===== config.mk =====
export PLATFORM = ihp-sg13g2
export DESIGN_NAME = arb2_mux_ctrl
export DESIGN_NICKNAME = d
export VERILOG_FILES = /design/src/rtl/arb2_mux_ctrl.sv
export SDC_FILE = /design/constraint.sdc
export NUM_CORES = 1
export LEC_CHECK = 0
export BUFFER_PORTS_ARGS = -buffer_cell sg13g2_buf_2
export CORE_MARGIN = 22
export CORE_UTILIZATION = 35
export CTS_BUF_LIST = sg13g2_buf_16
export CTS_CLUSTER_DIAMETER = 150
export DETAILED_ROUTE_END_ITERATION = 16
export PLACE_DENSITY = 0.64
export SYNTH_ARGS = -nofsm -noshare
export SYNTH_HDL_FRONTEND = slang
export SYNTH_SLANG_ARGS = --single-unit

===== constraint.sdc =====
create_clock -name clk -period 1 [get_ports clk]
set_clock_uncertainty 0.05 [all_clocks]
set_input_delay 0.25 -clock clk [delete_from_list [all_inputs] [get_ports clk]]
set_output_delay 0.25 -clock clk [all_outputs]
set_load 0.005 [all_outputs]

===== src/rtl/arb2_mux_ctrl.sv =====
// rtl/arb2_mux_ctrl.sv - two-source round-robin burst arbiter driving a 9-bit 2:1 mux into a one-beat output slot
//
// Ports:
//   clk, rst                      clock, synchronous active-high reset
//   a_valid/a_data/a_last/a_ready source A beat stream (9-bit beats)
//   b_valid/b_data/b_last/b_ready source B beat stream (9-bit beats)
//   out_valid/out_data/out_last/out_ready  registered output slot to the consumer
//   sel                           registered mux select, 0 = A, 1 = B
//   burst_cut                     one-cycle pulse after a grant is released by the beat cap

module arb2_mux_ctrl #(
    parameter int MAX_BEATS = 16,
    parameter int CNT_W     = 8
) (
    input  logic       clk,
    input  logic       rst,
    input  logic       a_valid,
    input  logic [8:0] a_data,
    input  logic       a_last,
    output logic       a_ready,
    input  logic       b_valid,
    input  logic [8:0] b_data,
    input  logic       b_last,
    output logic       b_ready,
    output logic       out_valid,
    output logic [8:0] out_data,
    output logic       out_last,
    input  logic       out_ready,
    output logic       sel,
    output logic       burst_cut
);

    typedef enum logic [1:0] {
        IDLE  = 2'd0,
        OWN_A = 2'd1,
        OWN_B = 2'd2
    } state_t;

    state_t            state;
    state_t            state_next;
    logic              prio;
    logic              prio_next;
    logic              sel_next;
    logic [CNT_W-1:0]  cnt;

    logic              own_valid;
    logic [8:0]        own_data;
    logic              own_last;
    logic              own_ready;
    logic              xfer;
    logic              at_cap;
    logic              rel;

    // sel is registered together with the state, so it always names the owner
    // while a grant is held and can steer the mux directly.
    assign own_valid = sel ? b_valid : a_valid;
    assign own_data  = sel ? b_data  : a_data;
    assign own_last  = sel ? b_last  : a_last;

    // Ready is held low while reset is asserted so no beat is accepted on the reset edge.
    assign own_ready = (state != IDLE) && !rst && (!out_valid || out_ready);
    assign a_ready   = own_ready && (state == OWN_A);
    assign b_ready   = own_ready && (state == OWN_B);

    assign xfer   = own_valid && own_ready;
    // The beat being transferred now is the one that brings the count to the cap.
    assign at_cap = (cnt == CNT_W'(MAX_BEATS - 1));
    assign rel    = xfer && (own_last || at_cap);

    always_comb begin
        state_next = state;
        sel_next   = sel;
        prio_next  = prio;
        case (state)
            IDLE: begin
                if (a_valid && (!b_valid || !prio)) begin
                    state_next = OWN_A;
                    sel_next   = 1'b0;
                end else if (b_valid) begin
                    state_next = OWN_B;
                    sel_next   = 1'b1;
                end
            end
            OWN_A, OWN_B: begin
                if (rel) begin
                    state_next = IDLE;
                    // Favour the other source on the next contended arbitration.
                    prio_next  = (state == OWN_A);
                end
            end
            default: state_next = IDLE;
        endcase
    end

    always_ff @(posedge clk) begin
        if (rst) begin
            state     <= IDLE;
            prio      <= 1'b0;
            sel       <= 1'b0;
            out_valid <= 1'b0;
            out_data  <= 9'd0;
            out_last  <= 1'b0;
            cnt       <= '0;
            burst_cut <= 1'b0;
        end else begin
            state <= state_next;
            sel   <= sel_next;
            prio  <= prio_next;

            if (xfer) begin
                out_valid <= 1'b1;
                out_data  <= own_data;
                out_last  <= own_last;
            end else if (out_ready) begin
                out_valid <= 1'b0;
            end

            if (rel) begin
                cnt <= '0;
            end else if (xfer) begin
                cnt <= cnt + CNT_W'(1);
            end

            // A release without last can only come from the cap.
            burst_cut <= rel && !own_last;
        end
    end

endmodule


* Word level (Yosys, flattened, before mapping)
Index checks and enable logic that the tools add are counted.
Operators by class: add/subtract/negate cells 1, equal/unequal tests 5, mux-type cells 11, reductions and logical operators 25
Operators with widths (count):
- $mux 9 | 1
- $add 8x1->8 const B | 1
- $eq 8x4->1 const B | 1
- $logic_and 1x1->1 | 8
- $mux 1 | 6
- $mux 2 | 3
- $reduce_and 2->1 | 3
- $reduce_bool 2->1 | 3
- $logic_not 1->1 | 5
- $pmux 2 s2 | 1
- $reduce_or 2->1 | 2
- $logic_or 1x1->1 | 3
- $ne 3x3->1 const B | 1
- $eq 2x1->1 const B | 1
- $eq 2x2->1 const B | 1
- $logic_not 2->1 | 1
- $ne 2x2->1 const B | 1
Storage, ports and cells: flip-flop bits (word level) 24, input bits 25, output and inout bits 15, word-level logic and storage cells 50

* Depth between registers and ports, before layout
Gate-level depths: netlist of the first run.
word-level depth 7, gate-level depth with buffers 6, gate-level depth less buffers 4

* Worst setup path after synthesis of the first run
Ideal clock, no wire load.
path type register to register, from reg cnt[0], to reg cnt[7], library setup time 0.122 ns, arrival 0.862 ns, data required time 0.828 ns, slack -0.033 ns, stages on the path, launching flop included 6, path buffers 1, clock period less this slack 1.033 ns, cells stage by stage dfrbpq_1 > and4_1 > buf_2 > nand3_1 > nor3_1 > mux2_1
On the way: word-level cells in the longest chain between the ends 4, elaborated cells on any way between the ends 5, those cells by class add/sub: 1; eq/ne: 1; reduce/logical: 3
Ends and longest elaborated chain:
- start, declared | RTL line 44 | logic [CNT_W-1:0] cnt;
- start signal, assigned | RTL line 121 | cnt <= cnt + CNT_W'(1);
- parallel branches: the longest is 4 deep, another holds $add 8x1->8
Parallel ways; which one is timed is not known. A chain may end at the register's enable or synchronous reset.

* Worst setup path after layout of the first run
from reg sel, to reg cnt[2]
On the way: word-level cells in the longest chain between the ends 4, elaborated cells on any way between the ends 6, those cells by class mux: 2; reduce/logical: 4
Ends and longest elaborated chain:
- start, declared | RTL line 29 | output logic sel,
- start signal, assigned | RTL line 107 | sel <= sel_next;
- $mux 1, on equally long branches | RTL line 56, 58
- $logic_and 1x1->1 / $logic_or 1x1->1 (equally long branches) | RTL line 65, 68
- $logic_and 1x1->1 | RTL line 68 | assign rel = xfer && (own_last || at_cap);
- $reduce_or 2->1 (no line)
Several ways; a longest one is shown, not always the timed one.

==> flow_metrics.py, run 1 <==
metrics = {
    "sta": {
        "drv_slew": 0,
        "whs_ns": 0.258,
        "drv_fanout": 0,
        "maxSlewHeadroom_pct": 92.4,
        "worstMarginPinSlew_ns": 0.191,
        "fin_crit_sh_pct": 103,
        "hold_viol": 0,
        "rsz0062_at_grt": "yes",
        "clock.fmax_ghz": 0.972,
        "setup_violations": 12,
        "setup_ws_ns": -0.0289,
        "post-route-min-period_ns": 1.03,
    },
    "die": {
        "num_io_pins": 40,
        "coreArea_um2": 6550,
        "dieArea_um2": 16100,
        "nWellTaps": 0,
        "dieHeight_um": 127,
        "initial_core_util_pct": 36.7,
        "placementRows": 21,
        "die_w_um": 127,
    },
    "route": {
        "highest_layer": "Metal4",
        "routed-wl-metal4_um": 79,
        "dr_wl_metal3_um": 2120,
        "wl_per_cell_um": 20.9,
        "vias": 1264,
        "drt_pass1_iterations": 4,
        "drtIter0Drc": 57,
        "viasPerCell": 5.06,
        "drc": 0,
        "drt-total-wl_um": 5220,
        "ant_nets": 0,
        "wl_metal2_um": 3010,
    },
    "flow_run": {
        "max-cap-violations": 0,
    },
    "clock_tree": {
        "clk_path_buf_depth": 2,
        "clock-sinks": 24,
        "cts_hold_buf": 0,
        "clock_latency_ns": 0.13,
        "cts_tree": "done",
        "path_clk_slew_ns": 0.02,
        "h-tree-depth": 2,
        "cts_made_buffers": 5,
        "root_buffer": "buf_16",
    },
    "grt": {
        "grtUsageTotal_pct": 4.69,
        "grt_max_degree": 9,
        "grt_pass1_wl_um": 8230,
        "gr-total-overflow": 0,
        "grt_pass1_vias": 1323,
        "antenna_found_initial": 0,
    },
    "yosys": {
        "yosys-top-cells-area": "dfrbpq_1 (49%), mux2_1 (8.3%), nor2_1 (6.6%)",
        "synthCells": 149,
        "synth_top_cell_area_share_pct": 48.9,
        "syn_area_per_cell_um2": 16.1,
        "netlist_area_um2": 2400,
        "yosysTopAreaCell": "dfrbpq_1",
        "yosysSeqAreaShare_pct": 48.9,
        "yosysWarningCount": 1,
        "synth-seq-cells": 24,
        "synth_commonest_cells": "dfrbpq_1 (24), nor2_1 (22), nor3_1 (15)",
        "synth_cell_types": 25,
        "synth_top_flop_cell": "dfrbpq_1",
        "yosysMostFrequentCell": "dfrbpq_1",
    },
    "setup_path": {
        "worst_setup_path_start_kind": "flop",
        "critPathMaxFanout": 6,
        "worstPathArrival_ns": 0.99,
        "worst_setup_path_end_kind": "flop",
        "crit_type": "flop to flop",
        "cp.required_ns": 0.96,
    },
    "hold_path": {
        "hold_path.class": "flop to flop",
    },
    "outcome": {
        "violations": "negative setup slack",
        "outcome": "finished with violations",
    },
    "place": {
        "dp_slack_ns": -0.139,
        "dp_cells": 235,
        "portBuffers": 39,
        "globalplace.congestion": 0.514,
        "hpwlAfterDp_um": 4000,
    },
    "cells_and_area": {
        "multi_input_area_um2": 1180,
        "drive_above_1_share_pct": 33.2,
        "layout.cells.non_filler": 250,
        "n_antenna_cell": 0,
        "seq_area_um2": 1180,
        "synthToLayoutAreaGrowth_pct": 49.4,
        "fillers": 373,
        "fin_nets": 274,
    },
    "power": {
        "power.leakage_nw": 206,
        "powerDensity_nw_per_um2": 841,
        "peakVddDrop_mv": 5.97,
    },
}
[worst max-delay path, cell delays in order (launching register included)]
cell      delay [ns]
dfrbpq_2        0.19
mux2_2          0.16
nand4_1         0.10
buf_4           0.12
buf_8           0.08
or3_1           0.14
a21oi_2         0.07
[report_power, final]
| part | switching, W | internal [W] |
|---|---|---|
| sequential | 0.0000377 | 0.00143 |
| clock | 0.000293 | 0.000737 |
| combinational | 0.000242 | 0.000276 |
[cells by family (layout without fill, tap and decap cells)]
kind of cell           Yosys count  count (layout)  share of synthesized area [%]
other                            1              24                          0.302
multiplexers                    12              12                           9.13
XOR/XNOR                         1               1                          0.604
buffers and inverters           17              95                           5.28
AO/OA/AOI/OAI                   27              27                           10.8
flip-flops                      24              24                           48.9
AND/OR/NAND/NOR                 67              67                           25.0
[cell type report]
cell class                 instances  area share (%)
sequential                        24            32.8
multi-input combinational        107            33.0
clock buffer                       5            6.32
timing repair buffer              78            21.1
inverter                           9            1.41
clock inverter                     3           0.455
tie                               24            4.85
[per-layer routing]
layer,up-vias,track usage (%)
Metal3,17,6.77
Metal1,709,-
Metal4,0,0
Metal2,538,12.7
Metal5,-,0
[flip-flops by register name (all words and copies together), names as in the netlist]
signal,flops
burst_cut,1
out_last,1
cnt,8
prio,1
out_data,9
sel,1
out_valid,1
state,2
[through the flow]
step	TNS [ns]	total power, W	cell area (um2)	util [%]
2_1_floorplan	-0.0552	0.00175	2600	-
3_3_place_gp	-2.14	0.00194	3160	48.2
3_5_place_dp	-2.28	0.00195	3160	48.2
4_1_cts	-0.400	0.00303	3550	54.2
5_1_grt	-1.29	0.00314	3590	54.8
6_report	-0.218	0.00302	3590	54.8
[cells in the final DEF, fill, tap and decap left out, types with 9 or more instances in the layout]
master / n
a21oi_1: 10
buf_1: 24
buf_2: 45
dfrbpq_1: 22
inv_1: 11
mux2_1: 11
nand2_1: 10
nor2_1: 17
nor3_1: 9
o21ai_1: 10
tiehi: 24
[what timing repair did]
action                                  4_1_cts  5_1_grt
pin swaps                                     6       10
setup buffers                                 3        4
gates resized for setup                      27        2
endpoints found under the setup margin       23       24
[path summary, 6_finish.rpt]
kind         slack, ns   startpoint     endpoint  depth (start not counted)
max              -0.03          sel       cnt[2]                          6
min               0.26  out_data[3]  out_data[3]                          2
max reg2reg      -0.03          sel       cnt[2]                          6
min reg2reg       0.26  out_data[3]  out_data[3]                          2
Note: power is estimated with default switching activity, not from simulation.
==> run 2, diff against run 1 <==
--- a/config.mk
+++ b/config.mk
@@ -12,6 +12,7 @@
 export CTS_CLUSTER_DIAMETER = 150
 export DETAILED_ROUTE_END_ITERATION = 16
 export PLACE_DENSITY = 0.64
+export REMOVE_ABC_BUFFERS = 1
 export SYNTH_ARGS = -nofsm -noshare
 export SYNTH_HDL_FRONTEND = slang
 export SYNTH_SLANG_ARGS = --single-unit
==> run 2 against run 1 <==
Net effect:
- highest routed layer unchanged
- global-route usage fell by 0.070 points
- non-clock buffer count rose by 2
- the run still ends with negative setup slack unresolved
- combinational power rose by 9.7%
- final cell count fell by 0.40%
- final area rose by 1.7%
- register-to-register slack barely moved
- worst setup slack got worse by 0.0077 ns
- maximum frequency fell by 0.75%
- sequential power barely moved
- wire length did not move
==> flow_metrics.py, run 2 (same netlist as run 1, synthesis figures left out) <==
metrics = {
    "sta": {
        "setup_ws_ns": -0.0366,
        "clock.fmax_ghz": 0.965,
        "post-route-min-period_ns": 1.04,
        "worstMarginPinSlew_ns": 0.210,
        "drv_slew": 0,
        "setup_violations": 16,
        "hold_viol": 0,
        "fin_crit_sh_pct": 104,
        "maxSlewHeadroom_pct": 91.6,
        "rsz0062_at_grt": "yes",
        "drv_fanout": 0,
    },
    "power": {
        "peakVddDrop_mv": 15.1,
        "powerDensity_nw_per_um2": 832,
        "power.leakage_nw": 207,
    },
    "clock_tree": {
        "cts_tree": "done",
        "path_clk_slew_ns": 0.02,
        "cts_hold_buf": 0,
        "clock_latency_ns": 0.13,
        "h-tree-depth": 2,
        "cts_made_buffers": 5,
        "clock-sinks": 24,
        "clk_path_buf_depth": 2,
        "root_buffer": "buf_16",
    },
    "die": {
        "initial_core_util_pct": 36.7,
        "dieHeight_um": 127,
        "die_w_um": 127,
        "nWellTaps": 0,
        "num_io_pins": 40,
        "placementRows": 21,
        "coreArea_um2": 6550,
        "dieArea_um2": 16100,
    },
    "route": {
        "drt_pass1_iterations": 4,
        "drt-total-wl_um": 5220,
        "viasPerCell": 5.10,
        "dr_wl_metal3_um": 1930,
        "ant_nets": 0,
        "wl_metal2_um": 3220,
        "routed-wl-metal4_um": 64,
        "vias": 1270,
        "highest_layer": "Metal4",
        "wl_per_cell_um": 20.9,
        "drtIter0Drc": 49,
        "drc": 0,
    },
    "flow_run": {
        "max-cap-violations": 0,
    },
    "setup_path": {
        "worstPathArrival_ns": 1.00,
        "cpPeakStageDelay_ns": 0.18,
        "slowest_stage": "dfrbpq_2",
        "endpoint": "cnt[5]",
        "crit_type": "flop to flop",
        "crit-reg2reg-launch": "sel",
        "cp.required_ns": 0.96,
        "worst_setup_path_start_kind": "flop",
        "path_cells": "mux2_2, nand4_1, buf_4, o21ai_1, buf_2, a21oi_1",
        "critPathMaxFanout": 8,
        "crit_path_start": "sel",
        "reg2reg_depth": 6,
        "reg2reg_slack_ns": -0.04,
        "r2r_end": "cnt[5]",
        "worst_setup_path_end_kind": "flop",
    },
    "grt": {
        "grtUsageTotal_pct": 4.62,
        "grt_max_degree": 9,
        "gr-total-overflow": 0,
        "antenna_found_initial": 0,
        "grt_pass1_wl_um": 8200,
        "grt_pass1_vias": 1316,
    },
    "cells_and_area": {
        "mostFrequentLayoutCell": "buf_2",
        "layout.cells.non_filler": 249,
        "regMostFlops": "out_data",
        "fin_nets": 276,
        "n_antenna_cell": 0,
        "synthToLayoutAreaGrowth_pct": 51.8,
        "drive_above_1_share_pct": 35.7,
        "reg.largest.list": "out_data x9, cnt x8, state x2",
        "layout_common_cells": "buf_2 (49), tiehi (24), dfrbpq_1 (23)",
        "largest_register_ffs": 9,
    },
    "outcome": {
        "violations": "negative setup slack",
        "outcome": "finished with violations",
    },
    "place": {
        "globalplace.congestion": 0.515,
        "portBuffers": 39,
        "hpwlAfterDp_um": 4040,
        "dp_slack_ns": -0.157,
        "dp_cells": 240,
    },
    "hold_path": {
        "hold_path.class": "flop to flop",
    },
}
-- run 2: cell types whose count changed in the layout (fill, tap and decap cells not counted), moves of 2 or more --
cell | previous run | this run
buf_8 | 5 | 9
buf_2 | 45 | 49
buf_4 | 4 | 2
buf_1 | 24 | 20
inv_1 | 11 | 7
and4_1 | 0 | 2
and4_2 | 2 | 0
-- run 2: per-stage QoR --
stage	total power [W]	utilization, %	hold slack (ns)	cell area, um2	TNS, ns
5_1_grt	0.00317	55.7	0.281	3650	-1.48
3_5_place_dp	0.00196	48.9	0.257	3200	-2.65
4_1_cts	0.00303	54.6	0.263	3580	-0.122
6_report	0.00304	55.7	0.254	3650	-0.298
2_1_floorplan	0.00172	-	0.238	2490	-14.90
3_3_place_gp	0.00196	48.9	0.254	3200	-2.40
-- run 2: layer usage --
metal | global-route usage (%) | vias to the layer above
Metal1 | - | 711
Metal2 | 12.8 | 544
Metal3 | 6.48 | 15
Metal4 | 0 | 0
Metal5 | 0 | -
-- run 2: final cells by class --
cell class | count | area (um2)
Inverter | 9 | 52.6
Timing Repair Buffer | 80 | 831
Tie cell | 24 | 174
Clock buffer | 5 | 227
Sequential cell | 24 | 1180
Multi-Input combinational cell | 107 | 1190
Fill cell | 369 | 2900
-- run 2: worst min-delay path by stage --
| stage | endpoint | from | cells after the start |
|---|---|---|---|
| after CTS | out_data[8] | out_data[8] | 2 |
| after detailed placement | out_data[8] | out_data[8] | 2 |
| after global placement | out_data[8] | out_data[8] | 2 |
| after floorplan | cnt[3] | cnt[3] | 2 |
| after global routing | out_data[3] | out_data[3] | 2 |
| final | out_data[8] | out_data[8] | 2 |
-- run 2: critical path: cells and delay by family, from the launching register on --
| kind | cells | cell delay, ns |
|---|---|---|
| buffers and inverters | 2 | 0.25 |
| multiplexers | 1 | 0.15 |
| flip-flops | 1 | 0.18 |
| AO/OA/AOI/OAI | 2 | 0.17 |
| AND/OR/NAND/NOR | 1 | 0.11 |
-- run 2: power breakdown --
| part | total, W | switching [W] | internal (W) |
|---|---|---|---|
| Combinational | 0.000568 | 0.000254 | 0.000314 |
| Clock | 0.00100 | 0.000276 | 0.000727 |
| Sequential | 0.00147 | 0.0000363 | 0.00143 |
-- run 2: timing repair --
| item | 4_1_cts | 5_1_grt |
|---|---|---|
| gates resized for setup | 21 | 17 |
| setup buffers | 5 | 1 |
| endpoints found under the setup margin | 21 | 25 |
| pin swaps | 10 | 10 |
| gates cloned | 0 | 0 |
